$ cat src/rtl/demux_stream_n.sv
// demux_stream_n: registered 1:N valid/ready stream demultiplexer.
// Each output channel owns a one-entry register. An optional burst lock
// keeps the route chosen on the first beat of a burst until its last beat.
// Beats aimed at a channel index that does not exist are counted and discarded.
module demux_stream_n #(
    parameter int WIDTH      = 8,
    parameter int CHANNELS   = 8,
    parameter int SEL_W      = $clog2(CHANNELS),
    parameter int LOCK_BURST = 1
) (
    input  logic                      Clk,
    input  logic                      Rst,
    input  logic                      Enable,
    input  logic [WIDTH-1:0]          InData,
    input  logic                      InValid,
    input  logic                      InLast,
    output logic                      InReady,
    input  logic [SEL_W-1:0]          Sel,
    output logic [CHANNELS*WIDTH-1:0] OutData,
    output logic [CHANNELS-1:0]       OutValid,
    output logic [CHANNELS-1:0]       OutLast,
    input  logic [CHANNELS-1:0]       OutReady,
    output logic [15:0]               DropCount,
    output logic                      Busy
);

    typedef enum logic {IDLE, BURST} state_t;

    state_t                state;
    logic [SEL_W-1:0]      latched_sel;
    logic [SEL_W-1:0]      tgt;
    logic [CHANNELS-1:0]   hit;
    logic [CHANNELS-1:0]   load;
    logic                  tgt_ok;
    logic                  tgt_full;
    logic                  accept;
    logic [15:0]           drop_cnt;

    logic [WIDTH-1:0]      data_p1 [CHANNELS];
    logic [CHANNELS-1:0]   last_p1;
    logic [CHANNELS-1:0]   vld_p1;

    // Saturating +1 for the drop counter.
    function automatic logic [15:0] sat_inc16(input logic [15:0] v);
        return (v == 16'hFFFF) ? v : v + 16'd1;
    endfunction

    // Decode the target channel and decide whether the input beat can be taken.
    // An out-of-range index decodes to no channel, so it is never blocked.
    always_comb begin
        tgt      = (LOCK_BURST != 0 && state == BURST) ? latched_sel : Sel;
        hit      = '0;
        for (int k = 0; k < CHANNELS; k++) begin
            hit[k] = (int'(tgt) == k);
        end
        tgt_ok   = |hit;
        tgt_full = |(hit & vld_p1 & ~OutReady);
        InReady  = Enable && !tgt_full;
        accept   = InValid && InReady;
        load     = accept ? hit : '0;
    end

    // ---- stage p1: per-channel output registers ----
    // Load on accept (also when draining in the same cycle), otherwise clear
    // valid once the consumer has taken the beat.
    always_ff @(posedge Clk) begin
        if (Rst) begin
            vld_p1  <= '0;
            last_p1 <= '0;
            for (int k = 0; k < CHANNELS; k++) begin
                data_p1[k] <= '0;
            end
        end else begin
            for (int k = 0; k < CHANNELS; k++) begin
                if (load[k]) begin
                    data_p1[k] <= InData;
                    last_p1[k] <= InLast;
                    vld_p1[k]  <= 1'b1;
                end else if (vld_p1[k] && OutReady[k]) begin
                    vld_p1[k]  <= 1'b0;
                end
            end
        end
    end

    // Burst-lock state machine and drop counter; both advance only on accepted beats.
    always_ff @(posedge Clk) begin
        if (Rst) begin
            state       <= IDLE;
            latched_sel <= '0;
            drop_cnt    <= '0;
        end else begin
            if (accept && !tgt_ok) begin
                drop_cnt <= sat_inc16(drop_cnt);
            end
            if (LOCK_BURST != 0 && accept) begin
                case (state)
                    IDLE: begin
                        if (!InLast) begin
                            latched_sel <= Sel;
                            state       <= BURST;
                        end
                    end
                    BURST: begin
                        if (InLast) begin
                            state <= IDLE;
                        end
                    end
                    default: state <= IDLE;
                endcase
            end
        end
    end

    for (genvar k = 0; k < CHANNELS; k++) begin : g_out
        assign OutData[k*WIDTH +: WIDTH] = data_p1[k];
    end

    assign OutValid  = vld_p1;
    assign OutLast   = last_p1;
    assign DropCount = drop_cnt;
    assign Busy      = (state == BURST);

endmodule

$ cat config.mk
export PLATFORM = ihp-sg13g2
export DESIGN_NAME = demux_stream_n
export DESIGN_NICKNAME = d
export VERILOG_FILES = /design/src/rtl/demux_stream_n.sv
export SDC_FILE = /design/constraint.sdc
export NUM_CORES = 1
export LEC_CHECK = 0
export ABC_AREA = 1
export BUFFER_PORTS_ARGS = -buffer_cell sg13g2_buf_2
export CAP_MARGIN = 20
export CORE_MARGIN = 20
export CORE_UTILIZATION = 52
export DETAILED_ROUTE_END_ITERATION = 12
export GPL_TIMING_DRIVEN = 0
export PLACE_DENSITY_LB_ADDON = 0.08
export SYNTH_ARGS = -nofsm -noshare
export SYNTH_HDL_FRONTEND = slang
export SYNTH_SLANG_ARGS = --single-unit
export TNS_END_PERCENT = 30
$ cat constraint.sdc
create_clock -name Clk -period 1.92 [get_ports Clk]
set_input_delay 0.288 -clock Clk [delete_from_list [all_inputs] [get_ports Clk]]
set_output_delay 0.288 -clock Clk [all_outputs]
set_load 0.02 [all_outputs]
==> results of run 1 <==
==> sequential cells by signal, summed over array words and instances (netlist names) <==
signal,cells
Busy,1
OutLast,8
OutValid,8
data_p1,64
latched_sel,3
==> what timing repair did <==
action                     4_1_cts  5_1_grt
hold endpoints to repair         0        0
hold buffers                     0        0
setup endpoints to repair       79       74
setup buffers                    9        4
gates resized for setup         17       32
pin swaps                        5        7
==> through the flow <==
| step | setup WS, ns | setup TNS, ns | cell area, sq um |
|---|---|---|---|
| after global placement | 0.174 | 0 | 8880 |
| final | 0.140 | 0 | 9860 |
| after floorplan | 0.440 | 0 | 7940 |
| after CTS | 0.00199 | 0 | 9680 |
| after global routing | 0.0198 | 0 | 9860 |
| after detailed placement | -0.358 | -12.47 | 9100 |
==> per-layer routing <==
layer   part of all wire (%)  vias up
Metal2                    52     1689
Metal5                 0.055        -
Metal4                   5.2        2
Metal3                    43      160
Metal1                     -     1999
==> logic make-up (layout without fill, tap and decap cells) <==
logic type | count (synthesis) | after routing | share of synthesized area, %
and+or+nand+nor | 305 | 305 | 34.3
DFF | 84 | 84 | 57.0
buffers and inverters | 66 | 241 | 6.78
AOI/OAI and AO/OA | 14 | 14 | 1.76
other | 2 | 100 | 0.201
==> synth_stat cells, drive strengths merged <==
master / instances
nand2: 169
dfrbpq: 84
nand3: 82
buf: 38
inv: 28
nor2: 18
nor2b: 18
a21oi: 12
nor3: 9
nand4: 6
nand2b: 3
o21ai: 2
tiehi: 1
tielo: 1
==> critical path, delay by kind of cell, from the launching register on <==
family,cells,cell delay (ns)
and+or+nand+nor,5,0.40
DFF,1,0.20
buffers and inverters,5,0.48
AOI/OAI and AO/OA,1,0.07
==> power breakdown <==
group	switching, uW	internal, uW	total, uW
combinational	170	88.8	259
sequential	10.5	2400	2420
clock	472	647	1120
total	652	3140	3790
==> path summary, 6_finish.rpt <==
| kind | endpoint | slack, ns |
|---|---|---|
| worst min register to register | data_p1[1][29] | 0.29 |
| worst min-delay path | OutValid[4] | 0.17 |
| worst max-delay path | InReady | 0.14 |
| worst max register to register | data_p1[1][31] | 0.15 |
==> area by class of cell <==
type | count | area [sq um]
buffer | 37 | 319
clock buffer | 17 | 392
clock inverter | 12 | 65.3
fill | 635 | 3480
inverter | 28 | 160
multi-input combinational | 319 | 2640
sequential | 84 | 4120
tie | 100 | 726
timing repair buffer | 147 | 1440
==> PnR_summary.wiki, run 1 <==
{| class="wikitable"
! Metric !! Value
|-
| Outcome || finished with violations
|-
| Failing checks || fanout limit
|-
| Count of routing violations after the opening detailed-route iteration || 273
|-
| Wire length after detailed routing || roughly 18 mm
|-
| Number of cells on the worst reg-to-reg path || 17
|-
| Number of max-fanout violations in the final report || 1
|-
| Master cell of the clock root buffer || sg13g2_buf_4
|-
| H-tree levels || 4
|-
| Post-route clock period utilization || 92.7%
|-
| Worst hold-check slack || 0.166 ns
|-
| Die span in x || roughly 160 microns
|-
| Final Util || 73.9%
|-
| Instance count after placement with tap cells included || 703
|-
| Wire length on Metal3 || 7.72 mm
|-
| Timing startpoint of the critical path || Busy
|-
| Setup repair after global routing missed its margin || false
|-
| Reg-to-reg critical path startpoint || Busy
|-
| Upper clock frequency limit || 562 MHz
|-
| Placed wire-length estimate after detailed placement || 13.9 mm
|-
| Count of endpoints failing setup in the final report || 0
|-
| Fraction of the yosys area taken by sequential cells || 57.0%
|-
| Avg Synthesized Cell Area || 15.3 sq um
|-
| Routed length on Metal2 || approximately 9.5 mm
|-
| Number of warning messages in the yosys log || 1
|-
| Fraction of final layout cells sized beyond drive strength 1 || 23.0%
|-
| Highest-utilization routing layer at the global route stage || Metal2
|-
| Net count of the finished layout || 758
|-
| Worst slew pin tran || 0.606 ns
|-
| Via Count || 3850
|-
| Commonest non-fill, non-tap cell in the layout || sg13g2_nand2_1
|-
| Wire length of the first global-routing pass || 26.9 mm
|-
| Antenna diode count || 0
|-
| Number of violations of the max-capacitance limit || 0
|-
| Final Skew || ~0.008 ns
|-
| Starting utilization of the core area || 54.2%
|-
| Kind of path behind the tightest hold check || input pin to register
|-
| CTS tree || done
|-
| Post-synthesis cell area || 7220 sq um
|-
| Post-synthesis register bit count || 84
|-
| Total count of hold-check failures in the final report || 0
|-
| Die area || 24900 sq um
|-
| GR Util All Layers || 9.96%
|-
| Area fraction of the dominant cell type after synthesis || between 50 and 60%
|-
| Worst Setup Path Type || register to output pin
|-
| Metal4 Usage GRT || 0.410%
|-
| Crit path required time || ~1.6 ns
|-
| Number of design rule violations left after detail routing || 0
|-
| Commonest cells after routing, fill and taps aside || 162 x sg13g2_nand2_1, 115 x sg13g2_buf_2, 84 x sg13g2_tiehi
|-
| Number of antenna violations at the first check in global routing || 0
|-
| Number of buffers added on ports || 104
|-
| Cell at the slowest stage of the critical path || sg13g2_dfrbpq_2
|-
| Library cell occupying the most area in the post-synthesis netlist || sg13g2_dfrbpq_1
|-
| Count of mapped cells out of synthesis || 471
|-
| Most repeated library cell on the critical path || sg13g2_buf_8
|-
| Wire length per cell after detailed routing || 24.4 microns
|-
| Congestion Overflow GR || 0
|-
| Final slew viol count || 0
|-
| Metal2 GRT Util || 26.2%
|-
| Routability-driven placement congestion ratio || between 0.5 and 0.6
|-
| Area added between synthesis and finish || 36.5%
|-
| Deepest clock path buffer count || 2
|-
| Clock-pin slew on the worst setup and hold paths || 0.04 ns
|-
| Maximum single-stage delay on the critical path || 0.20 ns
|-
| Max-slew headroom || 75.8%
|-
| Number of buffers created by CTS || 17
|-
| Data arrival time of the critical path || ~1.5 ns
|-
| Count of TritonRoute iterations in the first routing pass || 5
|-
| Number of distinct library cells after synthesis || 20
|-
| Worst Setup End Kind || output pin
|-
| Ports || 122
|-
| Metal4 layer wire length in the routed design || 952 microns
|-
| Vias in the first global route || 3892
|-
| Crit-path cells || buf_8 -> nand2_1 -> o21ai_1 -> buf_2 -> buf_8 -> nor3_2 -> nand2_1 -> nand3_1 -> nor3_2 -> buf_8 -> buf_16
|-
| Static leakage || 0.274 uW
|-
| Number of rows created at floorplan || 30
|-
| Maximum vdd ir drop || 14.1 mV
|-
| Period minus WS final || 1.78 ns
|-
| Vertical extent of the die || 158 microns
|-
| Tot Pwr || 3790 uW
|-
| Hold Path Cell Cnt || 4
|-
| Launch instance of the worst min-delay path || OutReady[4]
|-
| Maximum number of pins on one net before global-route repair || 17
|-
| Final std cells w/o fill || approximately 740
|-
| Metal3 layer usage reported by global route || 14.6%
|-
| CP max FO || 8
|-
| Top post-synthesis cells by area || sg13g2_dfrbpq_1 57%, sg13g2_nand2_1 17%, sg13g2_nand3_1 10%, sg13g2_buf_1 2.8%, sg13g2_nor2b_1 2.3%
|-
| Power per cell area || 385 nW/um^2
|-
| Number of clock sinks || 84
|-
| Element type at the critical path start || register
|-
| Tapcell Cnt || 0
|-
| DRT antenna net count || 0
|-
| Avg Vias per Cell || 5.17
|-
| Core region area || between 10000 and 15000 sq um
|-
| Insertion delay to the later sink of the worst-skew pair || 0.34 ns
|}
No activity file was read; power rests on OpenSTA's default activity.
==> inputs of run 2 (changes only) <==
==> constraint.sdc (replaced) <==
create_clock -name Clk -period 1.92 [get_ports Clk]
set_input_delay 0.384 -clock Clk [delete_from_list [all_inputs] [get_ports Clk]]
set_output_delay 0.384 -clock Clk [all_outputs]
set_load 0.02 [all_outputs]
==> PnR_summary.wiki, run 2 (synthesis gave the netlist of run 1 again) <==
{| class="wikitable"
! Metric !! Value
|-
| Post-route clock period utilization || 101% (+8.2 points)
|-
| Commonest cells after routing, fill and taps aside || 164 x sg13g2_nand2_1, 117 x sg13g2_buf_2, 84 x sg13g2_tiehi
|-
| Area taken by flip-flops and latches || 4120 sq um (unchanged)
|-
| Ports || 122 (unchanged)
|-
| Starting utilization of the core area || 54.2% (unchanged)
|-
| Via Count || 3947 (+2.5%)
|-
| Number of violations of the max-capacitance limit || 0 (unchanged)
|-
| Accumulated negative setup slack || -0.0172 ns (-0.0172 ns)
|-
| Vias in the first global route || 3927 (+0.90%)
|-
| Period minus WS final || 1.94 ns (+0.158 ns)
|-
| Tapcell Cnt || 0 (unchanged)
|-
| Worst slew pin tran || 0.619 ns (+0.0129 ns)
|-
| Placed wire-length estimate after detailed placement || 13.9 mm (unchanged)
|-
| Number of antenna violations at the first check in global routing || 0 (unchanged)
|-
| Area added between synthesis and finish || 37.9%
|-
| Setup repair after global routing missed its margin || true
|-
| Count of routing violations after the opening detailed-route iteration || 263 (-3.7%)
|-
| Upper clock frequency limit || 516 MHz (-8.1%)
|-
| Final slew viol count || 0 (unchanged)
|-
| Number of flip-flops in the largest register || 64 (unchanged)
|-
| Register with the most flip-flops || data_p1
|-
| Number of design rule violations left after detail routing || 0 (unchanged)
|-
| Routed length on Metal2 || 9.72 mm (+2.6%)
|-
| Wire length on Metal3 || 7.82 mm (+1.2%)
|-
| Congestion Overflow GR || 0 (unchanged)
|-
| Number of filler cells placed in the layout || 636 (+0.16%)
|-
| Final Util || 74.7% (+0.76 points)
|-
| Count of endpoints failing setup in the final report || 1 (+1)
|-
| Number of max-fanout violations in the final report || 1 (unchanged)
|-
| Core region area || 13300 sq um (unchanged)
|-
| Antenna diode count || 0 (unchanged)
|-
| Deepest clock path buffer count || 2 (unchanged)
|-
| Maximum vdd ir drop || 4.80 mV (-66%)
|-
| Min setup slack post-route || -0.0172 ns (-0.158 ns)
|-
| Master cell of the clock root buffer || sg13g2_buf_4
|-
| Wire length per cell after detailed routing || 24.5 microns (+0.20%)
|-
| CP max FO || 8 (unchanged)
|-
| Die span in x || 158 microns (unchanged)
|-
| Die area || 24900 sq um (unchanged)
|-
| Total count of hold-check failures in the final report || 0 (unchanged)
|-
| Final Skew || 0.00538 ns (-0.00255 ns)
|-
| Metal4 layer wire length in the routed design || 1.00 mm (+5.5%)
|-
| Number of clock sinks || 84 (unchanged)
|-
| Insertion delay to the later sink of the worst-skew pair || 0.34 ns (about the same)
|-
| Worst Setup End Kind || output pin
|-
| Number of buffers added on ports || 104 (unchanged)
|-
| Kind of path behind the tightest hold check || input pin to register
|-
| Max-slew headroom || 75.3% (-0.51 points)
|-
| Number of buffers created by CTS || 17 (unchanged)
|-
| Element type at the critical path start || register
|-
| Worst Setup Path Type || register to output pin
|-
| Area of the multi-input gates || 2630 sq um (-0.55%)
|-
| Vertical extent of the die || 158 microns (unchanged)
|-
| Hold Buf Count CTS || 0 (unchanged)
|-
| DRT antenna net count || 0 (unchanged)
|-
| Avg Vias per Cell || 5.21 (+0.63%)
|-
| Clock-pin slew on the worst setup and hold paths || 0.04 ns (about the same)
|-
| Static leakage || 0.268 uW (-2.2%)
|-
| Maximum number of pins on one net before global-route repair || 17 (unchanged)
|-
| H-tree levels || 4 (unchanged)
|-
| CTS tree || done
|-
| Net count of the finished layout || 772 (+1.8%)
|-
| Fraction of final layout cells sized beyond drive strength 1 || 22.7% (-0.29 points)
|-
| Wire length of the first global-routing pass || 27.1 mm (+0.80%)
|-
| Count of TritonRoute iterations in the first routing pass || 5 (unchanged)
|-
| Outcome || finished with violations
|-
| Number of rows created at floorplan || 30 (unchanged)
|-
| Failing checks || fanout limit, setup timing
|-
| Routability-driven placement congestion ratio || 0.515 (unchanged)
|-
| Data arrival time of the critical path || 1.55 ns (+0.06 ns)
|-
| Crit path required time || 1.54 ns (-0.09 ns)
|-
| Worst hold-check slack || 0.265 ns (+0.0991 ns)
|-
| Wire length after detailed routing || 18.5 mm (+2.1%)
|-
| GR Util All Layers || 10.0% (+0.065 points)
|-
| Commonest non-fill, non-tap cell in the layout || sg13g2_nand2_1
|-
| Power per cell area || 381 nW/um^2 (-0.88%)
|}
run 2: worst max-delay path, cell delays in order, from the launching register on:
cell and delay [ns]:
sg13g2_dfrbpq_2 0.20, sg13g2_buf_16 0.08, sg13g2_o21ai_1 0.14, sg13g2_buf_2 0.13, sg13g2_buf_8 0.08, sg13g2_buf_1 0.07
sg13g2_nor3_1 0.04, sg13g2_nor2_1 0.09, sg13g2_nand2_1 0.09, sg13g2_nor3_2 0.09, sg13g2_buf_4 0.13, sg13g2_buf_8 0.08
run 2: repair_timing:
| action | CTS | global route |
|---|---|---|
| setup endpoints to repair | 79 | 72 |
| hold endpoints to repair | 0 | 0 |
| setup buffers | 12 | 16 |
| pin swaps | 4 | 8 |
| gates resized for setup | 15 | 35 |
run 2: final cells by class:
cell class	instances	share of cell area [%]
Sequential cell	84	41.3
Multi-Input combinational cell	319	26.4
Timing Repair Buffer	161	15.6
Tie cell	100	7.29
Clock buffer	17	3.93
Buffer	37	3.13
Inverter	28	1.64
Clock inverter	12	0.656
run 2: final timing paths:
path	depth (start not counted)	slack, ns	start	endpoint
setup / recovery	11	-0.02	Busy	InReady
hold / removal	4	0.27	OutReady[5]	OutValid[5]
setup reg to reg	18	0.04	Busy	data_p1[1][31]
hold reg to reg	2	0.29	data_p1[1][29]	data_p1[1][29]
run 2: report_power, final:
part	total, uW	switching [uW]	internal [uW]
Combinational	264	173	90.6
Clock	1120	472	647
Sequential	2420	10.5	2400
run 2: routing by layer:
metal | global-route usage, % | up-vias | part of all wire (%)
Metal5 | 0 | - | 0
Metal4 | 0.391 | 0 | 5.4
Metal3 | 14.7 | 172 | 42
Metal2 | 26.4 | 1747 | 52
Metal1 | - | 2028 | -
run 2: per-stage QoR:
| stage | setup WS, ns | power (uW) | instances | area (sq um) |
|---|---|---|---|---|
| after floorplan | 0.364 | 2580 | 569 | 7940 |
| after global placement | 0.0781 | 2650 | 673 | 8880 |
| after detailed placement | -0.416 | 2670 | 703 | 9100 |
| after CTS | 0.0138 | 3790 | 744 | 9720 |
| after global routing | -0.0907 | 3900 | 758 | 9960 |
| final | -0.0172 | 3800 | 758 | 9960 |
==> inputs of run 3 (changes only) <==
--- a/config.mk
+++ b/config.mk
@@ -12,7 +12,8 @@
 export CORE_UTILIZATION = 52
 export DETAILED_ROUTE_END_ITERATION = 12
 export GPL_TIMING_DRIVEN = 0
-export PLACE_DENSITY_LB_ADDON = 0.08
+export PLACE_DENSITY = 0.91
+export SETUP_SLACK_MARGIN = 0.1
 export SYNTH_ARGS = -nofsm -noshare
 export SYNTH_HDL_FRONTEND = slang
 export SYNTH_SLANG_ARGS = --single-unit
==> PnR_summary.wiki, run 3 (synthesis gave the netlist of run 1 again) <==
{| class="wikitable"
! Metric !! Value
|-
| Count of endpoints failing setup in the final report || 50 (+49)
|-
| Hold Path Cell Cnt || 4 (unchanged)
|-
| Number of clock sinks || 84 (unchanged)
|-
| Count of routing violations after the opening detailed-route iteration || 435 (+65%)
|-
| Register with the most flip-flops || data_p1
|-
| Deepest clock path buffer count || 2 (unchanged)
|-
| Net count of the finished layout || 773 (+0.13%)
|-
| Routability-driven placement congestion ratio || 0.546 (+6.1%)
|-
| Count of TritonRoute iterations in the first routing pass || 5 (unchanged)
|-
| Placed wire-length estimate after detailed placement || 14.4 mm (+3.4%)
|-
| Min setup slack post-route || -0.319 ns (-0.302 ns)
|-
| Insertion delay to the later sink of the worst-skew pair || 0.34 ns (about the same)
|-
| Via Count || 4282 (+8.5%)
|-
| Tapcell Cnt || 0 (unchanged)
|-
| Kind of path behind the tightest hold check || input pin to register
|-
| Setup repair after global routing missed its margin || true
|-
| Wire length per cell after detailed routing || 27.5 microns (+12%)
|-
| Avg Vias per Cell || 5.64 (+8.3%)
|-
| Antenna diode count || 0 (unchanged)
|-
| Number of rows created at floorplan || 30 (unchanged)
|-
| Maximum vdd ir drop || 8.87 mV (+85%)
|-
| Ports || 122 (unchanged)
|-
| Power per cell area || 376 nW/um^2 (-1.5%)
|-
| DRT antenna net count || 0 (unchanged)
|-
| Master cell of the clock root buffer || sg13g2_buf_4
|-
| Area taken by flip-flops and latches || 4120 sq um (unchanged)
|-
| Area added between synthesis and finish || 41.4%
|-
| Worst Setup End Kind || register
|-
| Element type at the critical path start || register
|-
| Total count of hold-check failures in the final report || 0 (unchanged)
|-
| H-tree levels || 4 (unchanged)
|-
| Static leakage || 0.263 uW (-1.6%)
|-
| Number of design rule violations left after detail routing || 0 (unchanged)
|-
| Congestion Overflow GR || 0 (unchanged)
|-
| CP max FO || 8 (unchanged)
|-
| Starting utilization of the core area || 54.2% (unchanged)
|-
| Number of antenna violations at the first check in global routing || 0 (unchanged)
|-
| Data arrival time of the critical path || 2.46 ns (+0.91 ns)
|-
| Number of filler cells placed in the layout || 585 (-8.0%)
|-
| Commonest cells after routing, fill and taps aside || 149 x sg13g2_nand2_1, 115 x sg13g2_buf_2, 84 x sg13g2_tiehi
|-
| Number of flip-flops in the largest register || 64 (unchanged)
|-
| Worst slew pin tran || 0.587 ns (-0.0325 ns)
|-
| Worst Setup Path Type || register to register
|-
| Commonest non-fill, non-tap cell in the layout || sg13g2_nand2_1
|-
| Number of max-fanout violations in the final report || 1 (unchanged)
|-
| Max-slew headroom || 76.6% (+1.3 points)
|-
| Number of violations of the max-capacitance limit || 0 (unchanged)
|-
| Die span in x || 158 microns (unchanged)
|-
| CTS tree || done
|-
| Failing checks || fanout limit, setup timing
|-
| Post-route clock period utilization || 117% (+16 points)
|-
| Upper clock frequency limit || 447 MHz (-13%)
|-
| Number of buffers created by CTS || 17 (unchanged)
|-
| Cell area after layout || 10200 sq um (+2.5%)
|-
| Vertical extent of the die || 158 microns (unchanged)
|-
| Outcome || finished with violations
|-
| Worst hold-check slack || 0.253 ns (-0.0123 ns)
|-
| Post-detailed-placement cell area || 9100 sq um (unchanged)
|-
| Number of cells on the worst reg-to-reg path || 22 (+4)
|-
| Wire length after detailed routing || 20.8 mm (+12%)
|-
| Clock-pin slew on the worst setup and hold paths || 0.04 ns (about the same)
|-
| Wire length of the first global-routing pass || 28.9 mm (+6.7%)
|-
| Hold Buf Count CTS || 0 (unchanged)
|-
| Fraction of final layout cells sized beyond drive strength 1 || 25.7% (+3.0 points)
|-
| Maximum number of pins on one net before global-route repair || 17 (unchanged)
|-
| Vias in the first global route || 3971 (+1.1%)
|-
| Area of the multi-input gates || 2700 sq um (+2.9%)
|-
| Number of buffers added on ports || 104 (unchanged)
|-
| GR Util All Layers || 10.8% (+0.74 points)
|-
| Tot Pwr || 3840 uW (+1.0%)
|-
| Crit path required time || 2.14 ns (+0.60 ns)
|-
| Die area || 24900 sq um (unchanged)
|-
| Final Skew || 0.00620 ns (+0.000825 ns)
|-
| Core region area || 13300 sq um (unchanged)
|-
| Period minus WS final || 2.24 ns (+0.302 ns)
|-
| Final slew viol count || 0 (unchanged)
|-
| Final Util || 76.6% (+1.9 points)
|}
## run 3: cell count changes in the layout (fill, tap and decap cells not counted), sizes merged
cell  before  now
buf      215  216
## run 3: final cells by class
class	instances	share of cell area [%]
tie cells	100	7.11
clock buffers	17	3.84
clock inverters	12	0.640
inverters	28	1.58
flip-flops and latches	84	40.3
repair buffers	161	16.8
multi-input cells	319	26.5
plain buffers	38	3.25
## run 3: power breakdown
part	total, uW	switching, uW	internal (uW)
registers	2420	10.8	2400
clock network	1130	480	648
logic	294	190	104
total	3840	681	3160
## run 3: timing repair
item / CTS / global route
setup buffers: 18 / 9
resized for setup: 40 / 49
endpoints found under the hold margin: 0 / 0
setup endpoints to repair: 80 / 81
pin swaps: 3 / 14
## run 3: worst paths after layout
path | startpoint | slack (ns) | to
worst max-delay path | Busy | -0.32 | data_p1[1][14]
worst min-delay path | OutReady[5] | 0.25 | OutValid[5]
worst max register to register | Busy | -0.32 | data_p1[1][14]
worst min register to register | data_p1[1][12] | 0.29 | data_p1[1][12]
## run 3: per-stage QoR
stage / setup WS, ns / cells / setup TNS [ns]
floorplan: 0.364 / 569 / 0
CTS: -0.0253 / 750 / -0.0253
detailed placement: -0.358 / 703 / -13.43
finish: -0.319 / 759 / -7.51
global route: -0.376 / 759 / -10.45
global placement: 0.0632 / 673 / 0
## run 3: worst max-delay path, cell delays in order, from the launching register on
cell and delay, ns:
sg13g2_dfrbpq_2 0.20, sg13g2_buf_8 0.08, sg13g2_buf_16 0.07, sg13g2_buf_1 0.10
sg13g2_nand2_1 0.10, sg13g2_nand2_2 0.12, sg13g2_nor2_2 0.09, sg13g2_nand2_2 0.07
sg13g2_nor2_1 0.05, sg13g2_nor2_1 0.08, sg13g2_nand2_2 0.08, sg13g2_nor3_2 0.14
sg13g2_buf_1 0.11, sg13g2_buf_1 0.09, sg13g2_buf_1 0.10, sg13g2_buf_1 0.08
sg13g2_buf_1 0.06, sg13g2_buf_1 0.06, sg13g2_nand3_1 0.13, sg13g2_buf_2 0.13
sg13g2_buf_8 0.09, sg13g2_nand3_1 0.04, sg13g2_nand2_1 0.06
## run 3: routing by layer
metal   global-route usage, %  wire, microns  up-vias
Metal1                      -              -     2023
Metal2                   28.2          10400     1927
Metal3                   15.7           8440      307
Metal4                  0.745           1900       25
Metal5                      0            129        -
